$ cat config.mk
export PLATFORM = ihp-sg13g2
export DESIGN_NAME = prgm_sequencer
export DESIGN_NICKNAME = d
export VERILOG_FILES = /design/src/rtl/prgm_sequencer.sv
export SDC_FILE = /design/constraint.sdc
export NUM_CORES = 1
export LEC_CHECK = 0
export BUFFER_PORTS_ARGS = -buffer_cell sg13g2_buf_2
export CAP_MARGIN = 5
export CORE_UTILIZATION = 52
export DETAILED_ROUTE_END_ITERATION = 10
export HOLD_SLACK_MARGIN = 0.1
export PLACE_DENSITY = 0.81
export SYNTH_ARGS = -nofsm -noshare
export SYNTH_HDL_FRONTEND = slang
export SYNTH_SLANG_ARGS = --single-unit
export TNS_END_PERCENT = 10
$ cat constraint.sdc
create_clock -name i_clk -period 1.4 [get_ports i_clk]
set_clock_uncertainty 0.05 [all_clocks]
set_input_delay 0.14 -clock i_clk [delete_from_list [all_inputs] [get_ports i_clk]]
set_output_delay 0.14 -clock i_clk [all_outputs]
set_load 0.02 [all_outputs]
$ cat src/rtl/prgm_sequencer.sv
// Host-side sequencer for the computer programming port: one command at a time,
// fixed SETUP/STROBE/HOLD timing. Optional write read-back check: VERIFY_WRITE_EN.
module prgm_sequencer #(
  parameter int         SETUP_CYC = 2,
  parameter int         HOLD_CYC  = 1,
  parameter logic [3:0] ALU_SEL   = 4'b0011
) (
  input  logic       i_clk,
  input  logic       i_reset,
  input  logic       i_cmd_valid,
  output logic       o_cmd_ready,
  input  logic [1:0] i_cmd_kind,
  input  logic [3:0] i_cmd_sel,
  input  logic [7:0] i_cmd_data,
  input  logic [2:0] i_cmd_op,
  output logic       o_rsp_valid,
  input  logic       i_rsp_ready,
  output logic [7:0] o_rsp_data,
  input  logic       i_halt_req,
  input  logic [7:0] i_bus_out,
  output logic [3:0] o_sel,
  output logic [7:0] o_prgm_in,
  output logic [2:0] o_op_prgm,
  output logic       o_prgm,
  output logic       o_go,
  output logic       o_oe,
  output logic       o_en,
  output logic       o_we,
  output logic       o_hlt
`ifdef VERIFY_WRITE_EN
  ,
  output logic       o_wr_err
`endif
);

  typedef enum logic [2:0] {S_IDLE, S_SETUP, S_STROBE, S_HOLD, S_RESP} state_t;
  localparam logic [1:0] K_WR  = 2'd0;
  localparam logic [1:0] K_ALU = 2'd1;
  localparam logic [1:0] K_RD  = 2'd2;

  state_t     r_state, w_state_nxt;
  logic [3:0] r_cnt, w_cnt_nxt;
  logic [1:0] r_kind, w_kind_nxt;
  logic [3:0] r_sel, w_sel_nxt;
  logic [7:0] r_prgm_in, w_prgm_in_nxt;
  logic [2:0] r_op, w_op_nxt;
  logic       r_prgm, w_prgm_nxt, r_go, w_go_nxt, r_oe, w_oe_nxt;
  logic       r_en, w_en_nxt, r_we, w_we_nxt, r_hlt;
  logic       r_cmd_ready, w_cmd_ready_nxt, r_rsp_valid, w_rsp_valid_nxt;
  logic [7:0] r_rsp_data, w_rsp_data_nxt;
  logic       w_done;
`ifdef VERIFY_WRITE_EN
  logic [7:0] r_data, w_data_nxt;
  logic       r_vfy, w_vfy_nxt, r_wr_err, w_wr_err_nxt;
`endif

  always_ff @(posedge i_clk) begin
    if (!i_reset) begin
      r_state     <= S_IDLE;
      r_cnt       <= '0;
      r_kind      <= K_WR;
      r_sel       <= '0;
      r_prgm_in   <= '0;
      r_op        <= '0;
      r_prgm      <= 1'b0;
      r_go        <= 1'b0;
      r_oe        <= 1'b0;
      r_en        <= 1'b0;
      r_we        <= 1'b0;
      r_hlt       <= 1'b0;
      r_cmd_ready <= 1'b0;
      r_rsp_valid <= 1'b0;
      r_rsp_data  <= '0;
`ifdef VERIFY_WRITE_EN
      r_data      <= '0;
      r_vfy       <= 1'b0;
      r_wr_err    <= 1'b0;
`endif
    end else begin
      r_state     <= w_state_nxt;
      r_cnt       <= w_cnt_nxt;
      r_kind      <= w_kind_nxt;
      r_sel       <= w_sel_nxt;
      r_prgm_in   <= w_prgm_in_nxt;
      r_op        <= w_op_nxt;
      r_prgm      <= w_prgm_nxt;
      r_go        <= w_go_nxt;
      r_oe        <= w_oe_nxt;
      r_en        <= w_en_nxt;
      r_we        <= w_we_nxt;
      r_hlt       <= i_halt_req;
      r_cmd_ready <= w_cmd_ready_nxt;
      r_rsp_valid <= w_rsp_valid_nxt;
      r_rsp_data  <= w_rsp_data_nxt;
`ifdef VERIFY_WRITE_EN
      r_data      <= w_data_nxt;
      r_vfy       <= w_vfy_nxt;
      r_wr_err    <= w_wr_err_nxt;
`endif
    end
  end

  // Sample point: end of the last HOLD cycle, or of STROBE when there is no HOLD.
  assign w_done = (r_state == S_STROBE && HOLD_CYC == 0) ||
                  (r_state == S_HOLD && r_cnt == 4'd0);

  always_comb begin
    w_state_nxt     = r_state;
    w_cnt_nxt       = r_cnt;
    w_kind_nxt      = r_kind;
    w_sel_nxt       = r_sel;
    w_prgm_in_nxt   = r_prgm_in;
    w_op_nxt        = r_op;
    w_prgm_nxt      = r_prgm;
    w_go_nxt        = r_go;
    w_oe_nxt        = r_oe;
    w_en_nxt        = r_en;
    w_we_nxt        = r_we;
    w_cmd_ready_nxt = r_cmd_ready;
    w_rsp_valid_nxt = r_rsp_valid;
    w_rsp_data_nxt  = r_rsp_data;
`ifdef VERIFY_WRITE_EN
    w_data_nxt      = r_data;
    w_vfy_nxt       = r_vfy;
    w_wr_err_nxt    = r_wr_err;
`endif
    case (r_state)
      S_IDLE: begin
        w_cmd_ready_nxt = 1'b1;
        if (i_cmd_valid && r_cmd_ready) begin
          w_cmd_ready_nxt = 1'b0;
          w_state_nxt     = S_SETUP;
          w_cnt_nxt       = 4'(SETUP_CYC - 1);
`ifdef VERIFY_WRITE_EN
          w_data_nxt      = i_cmd_data;
          w_vfy_nxt       = 1'b0;
`endif
          case (i_cmd_kind)
            2'b00: begin
              w_kind_nxt    = K_WR;
              w_sel_nxt     = i_cmd_sel;
              w_prgm_in_nxt = i_cmd_data;
              w_prgm_nxt    = 1'b1;
              w_we_nxt      = 1'b1;
            end
            2'b01: begin
              w_kind_nxt = K_ALU;
              w_sel_nxt  = ALU_SEL;
              w_op_nxt   = i_cmd_op;
              w_oe_nxt   = 1'b1;
            end
            default: begin
              w_kind_nxt = K_RD;
              w_sel_nxt  = i_cmd_sel;
              w_prgm_nxt = 1'b0;
              w_en_nxt   = 1'b1;
            end
          endcase
        end
      end
      S_SETUP: begin
        if (r_cnt == 4'd0) begin
          w_state_nxt = S_STROBE;
          w_go_nxt    = 1'b1;
        end else begin
          w_cnt_nxt = r_cnt - 4'd1;
        end
      end
      S_STROBE: begin
        w_go_nxt = 1'b0;
        if (HOLD_CYC != 0) begin
          w_state_nxt = S_HOLD;
          w_cnt_nxt   = 4'(HOLD_CYC - 1);
        end
      end
      S_HOLD: begin
        if (r_cnt != 4'd0) w_cnt_nxt = r_cnt - 4'd1;
      end
      S_RESP: begin
        if (i_rsp_ready) begin
          w_rsp_valid_nxt = 1'b0;
          w_cmd_ready_nxt = 1'b1;
          w_state_nxt     = S_IDLE;
`ifdef VERIFY_WRITE_EN
          w_wr_err_nxt    = 1'b0;
`endif
        end
      end
      default: w_state_nxt = S_IDLE;
    endcase

    if (w_done) begin
      if (r_kind == K_WR) begin
        w_prgm_nxt = 1'b0;
        w_we_nxt   = 1'b0;
`ifdef VERIFY_WRITE_EN
        // Chain a read of the same SEL through the full timing sequence.
        w_kind_nxt  = K_RD;
        w_en_nxt    = 1'b1;
        w_vfy_nxt   = 1'b1;
        w_state_nxt = S_SETUP;
        w_cnt_nxt   = 4'(SETUP_CYC - 1);
`else
        w_state_nxt     = S_IDLE;
        w_cmd_ready_nxt = 1'b1;
`endif
      end else begin
        w_oe_nxt        = 1'b0;
        w_en_nxt        = 1'b0;
        w_rsp_valid_nxt = 1'b1;
        w_rsp_data_nxt  = i_bus_out;
        w_state_nxt     = S_RESP;
`ifdef VERIFY_WRITE_EN
        w_wr_err_nxt    = r_vfy && (i_bus_out != r_data);
`endif
      end
    end
  end

  assign o_cmd_ready = r_cmd_ready;
  assign o_rsp_valid = r_rsp_valid;
  assign o_rsp_data  = r_rsp_data;
  assign o_sel       = r_sel;
  assign o_prgm_in   = r_prgm_in;
  assign o_op_prgm   = r_op;
  assign o_prgm      = r_prgm;
  assign o_go        = r_go;
  assign o_oe        = r_oe;
  assign o_en        = r_en;
  assign o_we        = r_we;
  assign o_hlt       = r_hlt;
`ifdef VERIFY_WRITE_EN
  assign o_wr_err    = r_wr_err;
`endif

endmodule
$ cat ihp-sg13g2_excerpts/config.mk
# From ihp-sg13g2/config.mk (excerpt)
# The design's config.mk overrides what is set with ?=.
export DONT_USE_CELLS += \
sg13g2_lgcp_1 \
sg13g2_sighold \
sg13g2_slgcp_1 \
sg13g2_dfrbp_2
export IO_PLACER_V ?= Metal2
export IO_PLACER_H ?= Metal3
export CORE_MARGIN ?= 17.5
export PLACE_DENSITY ?= 0.65
export MIN_ROUTING_LAYER    ?= Metal2
export MAX_ROUTING_LAYER    ?= Metal5
$ cat ihp-sg13g2_excerpts/tech.lef
# From ihp-sg13g2/lef/sg13g2_tech.lef (excerpt)
LAYER Metal1
  TYPE ROUTING ;
  DIRECTION HORIZONTAL ;
  PITCH 0.42 ;
  WIDTH 0.16 ;
END Metal1
LAYER Metal2
  TYPE ROUTING ;
  DIRECTION VERTICAL ;
  PITCH 0.48 ;
  WIDTH 0.20 ;
END Metal2
LAYER Metal3
  TYPE ROUTING ;
  DIRECTION HORIZONTAL ;
  PITCH 0.42 ;
  WIDTH 0.20 ;
END Metal3
LAYER Metal4
  TYPE ROUTING ;
  DIRECTION VERTICAL ;
  PITCH 0.48 ;
  WIDTH 0.20 ;
END Metal4
LAYER Metal5
  TYPE ROUTING ;
  DIRECTION HORIZONTAL ;
  PITCH 0.42 ;
  WIDTH 0.20 ;
END Metal5
# From ihp-sg13g2/lef/sg13g2_stdcell.lef (excerpt)
SITE CoreSite
  CLASS CORE ;
  SIZE 0.48 BY 3.78 ;
END CoreSite
$ cat ihp-sg13g2_excerpts/setRC.tcl
# From ihp-sg13g2/setRC.tcl (excerpt)
# Resistance in kohm and capacitance in pF, per um of wire. Final timing uses extracted values instead.
set_layer_rc -layer Metal2 -resistance 2.53519E-03 -capacitance 1.69121E-04
set_layer_rc -layer Metal3 -resistance 1.54329E-03 -capacitance 1.82832E-04
set_layer_rc -layer Metal4 -resistance 6.31424E-04 -capacitance 1.66454E-04
set_layer_rc -layer Metal5 -resistance 6.84051E-04 -capacitance 8.57431E-05
set_wire_rc -signal -resistance 2.07259E-03 -capacitance 1.73072E-04
set_wire_rc -clock -resistance 2.48603E-03 -capacitance 1.44812E-04
$ cat ihp-sg13g2_excerpts/cells.lib
/* Excerpt of the cell library that the flow read, with its values unchanged. It holds, for a
   selection of cell families, the type with the most instances after synthesis of run 1. Some cells
   of the worst setup path after layout of run 1 are included. Delay tables are given for some arcs
   of that path, cut to the rows and columns near its slews and loads. The other tables are samples,
   cut to their first index points. Everything else is left out. */
/* ihp-sg13g2/lib/sg13g2_stdcell_typ_1p20V_25C.lib */
library (sg13g2_stdcell_typ_1p20V_25C) {
  delay_model : table_lookup;
  capacitive_load_unit (1,pf);
  leakage_power_unit : "1pW";
  time_unit : "1ns";
  voltage_unit : "1V";
  nom_temperature : 25;
  nom_voltage : 1.2;
  operating_conditions (sg13g2_stdcell_typ_1p20V_25C) {
    process : 1;
    temperature : 25;
    voltage : 1.2;
  }
  power_lut_template (POWER_7x7ds1) {
    variable_1 : input_transition_time;
    variable_2 : total_output_net_capacitance;
  }
  lu_table_template (TIMING_DELAY_7x7ds1) {
    variable_1 : input_net_transition;
    variable_2 : total_output_net_capacitance;
  }
  power_lut_template (passive_POWER_7x1ds1) {
    variable_1 : input_transition_time;
  }
  cell (sg13g2_a21oi_1) {
    area : 9.072;
    cell_leakage_power : 114.477;
    pin (Y) {
      direction : "output";
      function : "!((A1*A2)+B1)";
      timing () {
        related_pin : "A1";
        timing_sense : negative_unate;
        timing_type : combinational;
        cell_rise (TIMING_DELAY_7x7ds1) {
          index_1 ("0.0186, 0.0966");
          index_2 ("0.001, 0.0234");
          values ( \
            "0.0469102, 0.178703", \
            "0.0726478, 0.211162" \
          );
        }
      }
      internal_power () {
        related_pin : "B1";
        rise_power (POWER_7x7ds1) {
          index_1 ("0.0186, 0.0966, 0.174");
          index_2 ("0.001, 0.0234");
          values ( \
            "0.00220478, 0.00264468", \
            "0.00214634, 0.00240001", \
            "0.00229774, 0.00232475" \
          );
        }
      }
    }
    pin (A1) {
      direction : "input";
      capacitance : 0.00301392;
    }
    pin (A2) {
      direction : "input";
      capacitance : 0.00304949;
    }
    pin (B1) {
      direction : "input";
      capacitance : 0.00287829;
    }
  }
  cell (sg13g2_buf_1) {
    area : 7.2576;
    pin (X) {
      direction : "output";
      function : "A";
      timing () {
        related_pin : "A";
        timing_sense : positive_unate;
        timing_type : combinational;
        cell_rise (TIMING_DELAY_7x7ds1) {
          index_1 ("0.174, 0.3294, 0.6408");
          index_2 ("0.0234, 0.039");
          values ( \
            "0.170779, 0.214343", \
            "0.202704, 0.246186", \
            "0.249008, 0.292117" \
          );
        }
      }
    }
    pin (A) {
      direction : "input";
      capacitance : 0.00226339;
    }
  }
  cell (sg13g2_dfrbpq_1) {
    area : 48.9888;
    cell_leakage_power : 510.516;
    pin (Q) {
      direction : "output";
      function : "IQ";
      timing () {
        related_pin : "CLK";
        timing_sense : non_unate;
        timing_type : rising_edge;
        cell_rise (TIMING_DELAY_7x7ds1) {
          index_1 ("0.0186, 0.0966");
          index_2 ("0.001, 0.0234");
          values ( \
            "0.156312, 0.221556", \
            "0.193883, 0.259702" \
          );
        }
      }
    }
    pin (CLK) {
      direction : "input";
      capacitance : 0.00276968;
      internal_power () {
        rise_power (passive_POWER_7x1ds1) {
          index_1 ("0.0186, 0.0966");
          values ( \
            "0.0110468, 0.0106605" \
          );
        }
      }
    }
    pin (D) {
      direction : "input";
      capacitance : 0.00141962;
    }
    pin (RESET_B) {
      direction : "input";
      capacitance : 0.00508666;
    }
    ff (IQ,IQN) {
      clear : "RESET_B'";
      clocked_on : "CLK";
      next_state : "D";
    }
  }
  cell (sg13g2_nand2_1) {
    area : 7.2576;
    cell_leakage_power : 81.2456;
    pin (Y) {
      direction : "output";
      function : "!(A*B)";
      timing () {
        related_pin : "A";
        timing_sense : negative_unate;
        timing_type : combinational;
        cell_fall (TIMING_DELAY_7x7ds1) {
          index_1 ("0.0186, 0.0966");
          index_2 ("0.001, 0.0234, 0.039");
          values ( \
            "0.0301493, 0.124142, 0.187883", \
            "0.0529312, 0.165599, 0.230177" \
          );
        }
      }
      timing () {
        related_pin : "B";
        timing_sense : negative_unate;
        timing_type : combinational;
        cell_fall (TIMING_DELAY_7x7ds1) {
          index_1 ("0.0966, 0.174");
          index_2 ("0.001, 0.0234");
          values ( \
            "0.0596944, 0.16506", \
            "0.0739712, 0.196359" \
          );
        }
      }
    }
    pin (A) {
      direction : "input";
      capacitance : 0.00288593;
    }
    pin (B) {
      direction : "input";
      capacitance : 0.00297812;
    }
  }
  cell (sg13g2_nor2_1) {
    area : 7.2576;
    cell_leakage_power : 82.9235;
    pin (Y) {
      direction : "output";
      function : "!(A+B)";
    }
    pin (A) {
      direction : "input";
      capacitance : 0.00304068;
    }
    pin (B) {
      direction : "input";
      capacitance : 0.00291906;
    }
  }
  cell (sg13g2_nor4_2) {
    area : 21.7728;
    pin (Y) {
      direction : "output";
      function : "!(A+B+C+D)";
      timing () {
        related_pin : "B";
        timing_sense : negative_unate;
        timing_type : combinational;
        cell_rise (TIMING_DELAY_7x7ds1) {
          index_1 ("0.174, 0.3294, 0.6408");
          index_2 ("0.001, 0.0468");
          values ( \
            "0.148284, 0.429142", \
            "0.171035, 0.469407", \
            "0.198486, 0.541047" \
          );
        }
      }
    }
    pin (A) {
      direction : "input";
      capacitance : 0.00575888;
    }
    pin (B) {
      direction : "input";
      capacitance : 0.00571716;
    }
    pin (C) {
      direction : "input";
      capacitance : 0.00567206;
    }
    pin (D) {
      direction : "input";
      capacitance : 0.00553397;
    }
  }
}
Cells and area after synthesis of run 1, for the excerpt's cell types

Cells by type:

| library cell     | count | area (µm²) |
|---|---|---|
| dfrbpq_1         | 40    | 1959.6 |
| a21oi_1          | 31    | 281.2 |
| nand2_1          | 29    | 210.5 |
| nor2_1           | 18    | 130.6 |
| buf_1            | 5     | 36.3 |
| nor4_2           | 2     | 43.5 |
| other types (20) | 70    | 733.0 |
| all cells        | 195   | 3394.7 |

Cell delays on the worst setup path of the routed design of run 1

Loads are pin plus wire capacitance. Wire resistance can move a delay away from a plain table lookup.

Path type: reg-to-reg
Launch clock arrival: 0.2141 ns

Arcs:

| library cell | timing arc | edge in and out | input wire delay (ns) | input transition (ns) | output load (pF) | arc delay (ns) | arrival at the output (ns) |
|---|---|---|---|---|---|---|---|
| dfrbpq_1     | CLK to Q   | rise to rise    | 0.0000                | 0.0380                | 0.0176           | 0.2141         | 0.4282 |
| nand2_1      | A to Y     | rise to fall    | 0.0003                | 0.0795                | 0.0352           | 0.2050         | 0.6335 |
| nor4_2       | B to Y     | fall to rise    | 0.0006                | 0.2069                | 0.0195           | 0.2678         | 0.9020 |
| buf_1        | A to X     | rise to rise    | 0.0005                | 0.2230                | 0.0334           | 0.2086         | 1.1110 |
| nand2_1      | B to Y     | rise to fall    | 0.0004                | 0.1425                | 0.0048           | 0.0875         | 1.1989 |
| a21oi_1      | A1 to Y    | fall to rise    | 0.0000                | 0.0517                | 0.0052           | 0.0830         | 1.2820 |

Arrival: 1.2821 ns
Data required time: 1.4345 ns
Slack: 0.1525 ns

==> results.sh, run 1 <==
export IMPL_crit_buf_inv=1
export IMPL_num_antenna_cells=0
export IMPL_tns_ns=0
export IMPL_synthTopCellsByCount="dfrbpq_1, a21oi_1, nand2_1, nand2b_1, nor2_1"
export IMPL_ys_seq_area_share_pct=57.7
export IMPL_wl_per_cell_um=20.8
export IMPL_cp_common_cell="nand2_1"
export IMPL_slew_headroom_pct=86.4
export IMPL_total_leakage_power_nw=131
export IMPL_critPathMaxFanout=8
export IMPL_path_clk_slew_ns=0.04
export IMPL_synth_cell_types=26
export IMPL_critPathKind="reg2reg"
export IMPL_drv_cap=0
export IMPL_p_sw_mw=0.586
export IMPL_top_usage_layer="Metal2"
export IMPL_metal2_usage_pct=22.0
export IMPL_finalNetCount=365
export IMPL_dr_wl_metal3_mm=2.51
export IMPL_start_util_pct=53.4
export IMPL_gp_congestion=0.498
export IMPL_reg2reg_slack_ns=0.15
export IMPL_fmax_ghz=0.802
export IMPL_drive_gt1_share_pct=21.6
export IMPL_post_route_period_util_pct=89.1
export IMPL_clockRootBuffer="buf_4"
export IMPL_final_util_pct=74.3
export IMPL_cp_arrival_ns=1.28
export IMPL_grt_pass1_wl_mm=11.0
export IMPL_timing_hold_ws_ns=0.128
export IMPL_syn_area_per_cell_um2=17.4
export IMPL_yosysWarnings=1
export IMPL_internal_power_mw=2.19
export IMPL_wl_metal2_mm=4.04
export IMPL_yosys_cell_count_top_type="dfrbpq_1"
export IMPL_drc=0
export IMPL_clockBufferDepth=2
export IMPL_synth_top_area_cell="dfrbpq_1"
export IMPL_peakVddDrop_v=0.00535
export IMPL_start_kind="flop"
export IMPL_finalSetupViolCount=0
export IMPL_dr_pass1_iters=5
export IMPL_grt_pass1_vias=1764
export IMPL_synthesis_area_mm2=0.00339
export IMPL_switching_share_pct=21.1
export IMPL_path_cells="nand2_1 -> nor4_2 -> buf_1 -> nand2_1 -> a21oi_1"
export IMPL_min_period_ns=1.25
export IMPL_clk_latency_ns=0.22
export IMPL_rows=21
export IMPL_cts_tree="built"
export IMPL_synth_top_area_share_pct=57.7
export IMPL_htreeDepth=3
export IMPL_io_pins=61
export IMPL_crit_required_ns=1.43
export IMPL_drv_fanout=0
export IMPL_synth_flop_cell="dfrbpq_1"
export IMPL_wl_metal4_um=343
export IMPL_reg2reg_to="o_prgm_in[1]"
export IMPL_grt_max_degree=9
export IMPL_synthTopCellsByArea="dfrbpq_1, a21oi_1, nand2b_1"
export IMPL_pwr_share_comb_pct=19.9
export IMPL_hold_violations=0
export IMPL_num_vias=1745
export IMPL_tightest_slew_ns=0.342
export IMPL_core_area_mm2=0.00636
export IMPL_holdCritPathClass="in2reg"
export IMPL_worstHoldStart="i_cmd_sel[0]"
export IMPL_cts_sinks=40
export IMPL_area_growth_pct=39.2
export IMPL_die_x_um=116
export IMPL_reg2reg_depth=5
export IMPL_numCtsBuffers=9
export IMPL_endpoint_kind="flop"
export IMPL_cp_slowest_cell="nor4_2"
export IMPL_dieArea_mm2=0.0134
export IMPL_drtIter0Drc=77
export IMPL_p_per_area_mw_per_mm2=588
export IMPL_die_y_um=116
export IMPL_slew_viol_final=0
export IMPL_max_stage_delay_ns=0.27
export IMPL_antenna_found_initial=0
export IMPL_status="complete, no violations"
export IMPL_grt_util_metal4_pct=0.316
export IMPL_tap_cells=0
export IMPL_ys_seq_elements=40
export IMPL_r2r_start="o_cmd_ready"
export IMPL_pwr_share_seq_pct=63.3
export IMPL_dp_hpwl_mm=5.21
export IMPL_totalWireLength_mm=6.92
export IMPL_cts_setup_buffers=0
export IMPL_grt_usage_pct=7.40
export IMPL_synthCells=195
export IMPL_grtUsagemetal3_pct=9.11
export IMPL_rsz0062_at_grt="false"
export IMPL_overflow=0
export IMPL_port_buffers=60
export IMPL_crit_family="simple AND/OR/NAND/NOR gates"
export IMPL_min_to="o_sel[0]"
export IMPL_p_clk_share_pct=16.9
export IMPL_routed_via_density=5.24
export IMPL_hold_depth=4
export IMPL_ant_nets=0
-- through the flow --
step	instances	worst slack, ns	area, um2	power [mW]
after floorplan	234	0.241	3680	2.15
after global placement	299	0.188	4190	2.27
after detailed placement	299	0.161	4190	2.28
after CTS	333	0.144	4720	2.79
after global routing	333	0.0491	4720	2.91
final	333	0.152	4720	2.78
-- registers in the layout (all words and copies together) (netlist names) --
name and count:
o_go 1, o_en 1, o_oe 1, r_kind 2, o_sel 4, o_prgm_in 8
o_cmd_ready 1, o_rsp_valid 1, r_cnt 4, o_we 1, o_op_prgm 3, r_state 3
o_prgm 1, o_rsp_data 8, o_hlt 1
-- layer usage --
| layer | part of all wire (%) | up-vias |
|---|---|---|
| Metal4 | 5.0 | 4 |
| Metal2 | 58 | 755 |
| Metal3 | 36 | 63 |
| Metal1 | - | 923 |
| Metal5 | 0.32 | - |
-- cells in the final DEF (no fill, tap or decap), types with 4 or more instances in the layout --
cell           instances
buf_2                 60
dfrbpq_1              40
tiehi                 40
a21oi_1               31
nand2_1               29
nand2b_1              26
dlygate4sd3_1         25
nor2_1                18
buf_1                 15
buf_4                  9
o21ai_1                5
or2_1                  4
inv_1                  4
nor3_1                 4
-- worst max-delay path by stage --
stage	startpoint	to	cells after the start
final	o_cmd_ready	o_prgm_in[1]	5
after detailed placement	o_cmd_ready	o_prgm_in[1]	5
after CTS	o_cmd_ready	o_prgm_in[1]	5
after floorplan	o_cmd_ready	o_prgm_in[5]	5
after global placement	o_cmd_ready	o_prgm_in[1]	5
after global routing	o_cmd_ready	o_prgm_in[1]	5
-- worst min-delay path: cells and delay by family --
family | cells | cell delay [ns]
buffers and inverters | 1 | 0.06
AND/OR/NAND/NOR | 3 | 0.16
-- power by group through the flow --
stage	registers, mW	clock network [mW]	logic, mW
floorplan	1.80	0	0.351
global placement	1.77	0	0.499
detailed placement	1.78	0	0.504
CTS	1.76	0.486	0.549
global route	1.77	0.525	0.621
finish	1.76	0.468	0.552
-- logic make-up after synthesis --
| group | count (synthesis) | synth area share [%] |
|---|---|---|
| AND/OR/NAND/NOR | 98 | 25.1 |
| AO/OA/AOI/OAI | 41 | 11.6 |
| flip-flops | 40 | 57.7 |
| buffers and inverters | 14 | 4.92 |
| XOR/XNOR | 1 | 0.428 |
| other | 1 | 0.214 |
-- final cells by class --
cell class	count	area [um2]
Timing Repair Buffer	100	1060
Fill cell	287	1640
Tie cell	40	290
Inverter	4	21.8
Clock buffer	9	131
Multi-Input combinational cell	140	1260
Sequential cell	40	1960
-- what timing repair did --
action                                 CTS  global route
setup endpoints to repair                0             0
hold buffers                            25             0
endpoints found under the hold margin   25             0
resized for setup                        0             0
(Power assumes the default switching activity.)
==> run 2: changes to the inputs <==
Settings changed: CORE_UTILIZATION 52 to 56, PLACE_DENSITY 0.81 to 0.87.
Clock period 1.4 ns to 1.6 ns, I/O delays scaled along.
==> run 2 against run 1 <==
Net effect: die area is 5.0% lower; largest cell class unchanged; sequential share of layout area increased by 0.27 points; largest power group unchanged; sequential power decreased by 13%; utilization is 6.1 points higher; clock power shrank 10%; critical endpoint is now o_rsp_data[2]; flip-flop and latch count did not move; highest routed layer is now Metal4; cell count down 0.90%; combinational power decreased by 9.8%.
==> results.sh, run 2 (synthesis results as in run 1) <==
export IMPL_routed_via_density=5.39
export IMPL_die_x_um=113
export IMPL_drive_gt1_share_pct=21.8
export IMPL_clk_latency_ns=0.23
export IMPL_holdCritPathClass="in2reg"
export IMPL_ant_nets=0
export IMPL_total_leakage_power_nw=98.8
export IMPL_finalSetupViolCount=0
export IMPL_placed_area_mm2=0.00417
export IMPL_port_buffers=60
export IMPL_fin_area_mm2=0.00469
export IMPL_cp_slowest_cell="nor4_1"
export IMPL_final_common_cell="buf_2"
export IMPL_core_area_mm2=0.00584
export IMPL_cts_sinks=40
export IMPL_finalNetCount=362
export IMPL_start_util_pct=58.1
export IMPL_drv_cap=0
export IMPL_ctsHoldBuffers=24
export IMPL_clockBufferDepth=2
export IMPL_dp_hpwl_mm=5.57
export IMPL_numCtsBuffers=9
export IMPL_area_growth_pct=38.3
export IMPL_wl_per_cell_um=23.1
export IMPL_grt_usage_pct=8.91
export IMPL_rows=20
export IMPL_grt_max_degree=9
export IMPL_fmax_ghz=0.741
export IMPL_num_vias=1780
export IMPL_regArea_mm2=0.00196
export IMPL_totalWireLength_mm=7.63
export IMPL_post_route_period_util_pct=84.3
export IMPL_hold_violations=0
export IMPL_endpoint_kind="flop"
export IMPL_min_period_ns=1.35
export IMPL_cts_setup_buffers=0
export IMPL_drc=0
export IMPL_crit_family="simple AND/OR/NAND/NOR gates"
export IMPL_clockRootBuffer="buf_4"
export IMPL_tns_ns=0
export IMPL_critPathMaxFanout=8
export IMPL_start_kind="flop"
export IMPL_num_antenna_cells=0
export IMPL_die_y_um=113
export IMPL_multi_input_area_mm2=0.00126
export IMPL_critPathKind="reg2reg"
export IMPL_peakVddDrop_v=0.00286
export IMPL_path_clk_slew_ns=0.04
export IMPL_p_per_area_mw_per_mm2=523
export IMPL_max_stage_delay_ns=0.32
export IMPL_overflow=0
export IMPL_dieArea_mm2=0.0127
export IMPL_drv_fanout=0
export IMPL_path_cells="nor4_1 -> and4_1 -> buf_1 -> nand2b_1 -> a21oi_1"
export IMPL_tightest_slew_ns=0.336
export IMPL_io_pins=61
export IMPL_cp_arrival_ns=1.40
export IMPL_crit_buf_inv=1
export IMPL_rsz0062_at_grt="false"
export IMPL_grt_pass1_wl_mm=11.9
export IMPL_status="complete, no violations"
export IMPL_layout_common_cells="buf_2, dfrbpq_1, tiehi"
export IMPL_fillers=252
export IMPL_slew_viol_final=0
export IMPL_tap_cells=0
export IMPL_crit_required_ns=1.66
export IMPL_dr_pass1_iters=4
export IMPL_grt_pass1_vias=1782
export IMPL_gp_congestion=0.511
export IMPL_antenna_found_initial=0
export IMPL_slew_headroom_pct=86.6
export IMPL_cts_tree="built"
export IMPL_cts_resized=0
export IMPL_drtIter0Drc=100
export IMPL_htreeDepth=3
[run 2: cell count changes in the layout (fill, tap and decap cells not counted), sizes merged]
cell / before / now
buf: 84 / 82
dlygate4sd3: 25 / 24
[run 2: per-stage QoR]
stage / setup WS, ns / instances / hold slack, ns / total power, mW / utilization [%]
finish: 0.251 / 330 / 0.117 / 2.46 / 80.3
global route: 0.105 / 330 / 0.111 / 2.57 / 80.3
CTS: 0.257 / 330 / 0.107 / 2.45 / 80.3
detailed placement: 0.275 / 297 / 0.239 / 2.01 / 71.4
global placement: 0.365 / 297 / 0.227 / 1.98 / 71.4
floorplan: 0.441 / 234 / 0.192 / 1.88 / -
[run 2: worst paths after layout]
kind	start	end	slack, ns	depth (start not counted)
setup reg to reg	r_cnt[0]	o_rsp_data[2]	0.25	5
hold / removal	i_rsp_ready	r_state[2]	0.12	4
hold reg to reg	o_sel[3]	o_sel[3]	0.25	2
setup / recovery	r_cnt[0]	o_rsp_data[2]	0.25	5
[run 2: cell type report]
cell class | count | area share (%)
inverter | 4 | 0.464
sequential | 40 | 41.7
clock buffer | 9 | 2.78
tie | 40 | 6.18
multi-input combinational | 140 | 26.9
timing repair buffer | 97 | 22.0
[run 2: tightest hold or removal path, delay by kind of cell]
kind                   cells  cell delay [ns]
and+or+nand+nor            3             0.14
buffers and inverters      1             0.07
[run 2: where the power goes]
group / switching [mW] / internal (mW)
Combinational: 0.276 / 0.222
Clock: 0.215 / 0.206
Sequential: 0.0517 / 1.49
[run 2: routing by layer]
metal / part of all wire, % / GRT usage (%) / wire length, um
Metal5: 0 / 0 / 0
Metal4: 5.8 / 0.115 / 441
Metal3: 35 / 10.8 / 2650
Metal2: 59 / 26.8 / 4540
==> run 3: changes to the inputs <==
Settings changed: CORE_UTILIZATION 56 to 52, PLACE_DENSITY 0.87 to 0.81.
Clock period 1.6 ns to 1.3 ns, I/O delays scaled along.
==> run 3 against run 2 <==
Net effect: sequential power increased by 23%; non-clock buffer count rose by 4; register-to-register slack worse by 0.15 ns; die area grew 5.3%; power up 23%; critical path type unchanged.
==> results.sh, run 3 (synthesis results as in run 1) <==
export IMPL_min_to="o_sel[0]"
export IMPL_p_per_area_mw_per_mm2=637
export IMPL_area_growth_pct=40.1
export IMPL_num_antenna_cells=0
export IMPL_startpoint="r_cnt[0]"
export IMPL_die_x_um=116
export IMPL_htreeDepth=3
export IMPL_final_util_pct=74.8
export IMPL_antenna_found_initial=0
export IMPL_stdcell_count=334
export IMPL_wl_metal2_mm=4.18
export IMPL_status="complete, no violations"
export IMPL_drv_fanout=0
export IMPL_critPathMaxFanout=8
export IMPL_overflow=0
export IMPL_grt_max_degree=9
export IMPL_finalSetupViolCount=0
export IMPL_grt_usage_pct=7.63
export IMPL_reg2reg_to="o_rsp_data[5]"
export IMPL_cp_slowest_cell="and4_2"
export IMPL_layout_common_cells="buf_2, dfrbpq_1, tiehi"
export IMPL_numCtsBuffers=9
export IMPL_endpoint_kind="flop"
export IMPL_num_vias=1762
export IMPL_grt_pass1_wl_mm=11.4
export IMPL_max_stage_delay_ns=0.27
export IMPL_path_clk_slew_ns=0.04
export IMPL_drv_cap=0
export IMPL_io_pins=61
export IMPL_tightest_slew_ns=0.360
export IMPL_cts_tree="built"
export IMPL_core_area_mm2=0.00636
export IMPL_min_period_ns=1.20
export IMPL_finalNetCount=366
export IMPL_peakVddDrop_v=0.00436
export IMPL_gp_congestion=0.501
export IMPL_start_util_pct=53.4
export IMPL_rows=21
export IMPL_port_buffers=60
export IMPL_routed_via_density=5.28
export IMPL_slew_headroom_pct=85.6
export IMPL_grt_pass1_vias=1833
export IMPL_clk_latency_ns=0.23
export IMPL_dieArea_mm2=0.0134
export IMPL_total_leakage_power_nw=131
export IMPL_clockBufferDepth=2
export IMPL_die_y_um=116
export IMPL_fmax_ghz=0.836
export IMPL_cp_arrival_ns=1.25
export IMPL_hold_violations=0
export IMPL_dp_cells=299
export IMPL_totalWireLength_mm=7.13
export IMPL_path_cells="nor4_1 -> and4_2 -> buf_1 -> nand2b_1 -> a21oi_1"
export IMPL_rsz0062_at_grt="true"
export IMPL_dr_pass1_iters=4
export IMPL_r2r_start="r_cnt[0]"
export IMPL_clockRootBuffer="buf_4"
export IMPL_hold_depth=4
export IMPL_critPathKind="reg2reg"
export IMPL_holdCritPathClass="in2reg"
export IMPL_crit_buf_inv=1
export IMPL_total_power_mw=3.03
export IMPL_crit_family="simple AND/OR/NAND/NOR gates"
export IMPL_ant_nets=0
export IMPL_crit_required_ns=1.36
export IMPL_wl_metal4_um=204
export IMPL_dp_hpwl_mm=5.28
export IMPL_post_route_period_util_pct=92.1
export IMPL_drtIter0Drc=190
export IMPL_final_common_cell="buf_2"
export IMPL_worstHoldStart="i_cmd_sel[0]"
export IMPL_reg2reg_slack_ns=0.10
export IMPL_wl_per_cell_um=21.3
export IMPL_slew_viol_final=0
export IMPL_start_kind="flop"
export IMPL_drc=0
export IMPL_dr_wl_metal3_mm=2.74
export IMPL_tap_cells=0
export IMPL_cts_sinks=40
export IMPL_reg2reg_depth=5
export IMPL_drive_gt1_share_pct=23.1
[run 3: report_power, final]
group	switching (mW)	internal [mW]	total, mW
Combinational	0.334	0.285	0.619
Sequential	0.0638	1.83	1.89
Clock	0.265	0.253	0.518
Total	0.663	2.37	3.03
[run 3: final cells by class]
class	instances	area, um2
sequential	40	1960
clock buffer	9	131
inverter	4	21.8
tie	40	290
multi-input combinational	140	1270
fill	282	1610
timing repair buffer	101	1090
[run 3: through the flow]
step / hold WS (ns) / instance area [um2] / worst slack, ns / setup TNS (ns)
floorplan: 0.162 / 3680 / 0.141 / 0
global placement: 0.228 / 4190 / 0.180 / 0
detailed placement: 0.229 / 4190 / 0.121 / 0
CTS: 0.103 / 4730 / 0.0746 / 0
global route: 0.102 / 4760 / -0.00105 / -0.00105
finish: 0.110 / 4760 / 0.103 / 0
[run 3: per-layer routing]
| layer | global-route usage [%] | vias up | part of all wire [%] |
|---|---|---|---|
| Metal3 | 10.3 | 49 | 38 |
| Metal4 | 0.281 | 0 | 2.9 |
| Metal5 | 0 | - | 0 |
| Metal2 | 21.5 | 788 | 59 |
| Metal1 | - | 925 | - |
[run 3: how the worst max path moves through the flow]
stage               endpoint  cells after the start
6_report       o_rsp_data[5]                      5
5_1_grt         o_prgm_in[2]                      5
4_1_cts         o_op_prgm[2]                      6
3_5_place_dp   o_rsp_data[5]                      5
3_3_place_gp    o_op_prgm[1]                      4
2_1_floorplan   o_prgm_in[5]                      5
[run 3: timing repair]
action,4_1_cts,5_1_grt
setup buffers,0,1
hold buffers,25,0
hold endpoints to repair,25,0
setup endpoints to repair,0,6
gates resized for setup,0,2
[run 3: worst register-to-register path: cells and delay by family (launching register included)]
family                 cells  stage delay (ns)
buffers and inverters      1             0.17
DFF                        1             0.21
AOI/OAI and AO/OA          1             0.06
and+or+nand+nor            3             0.58
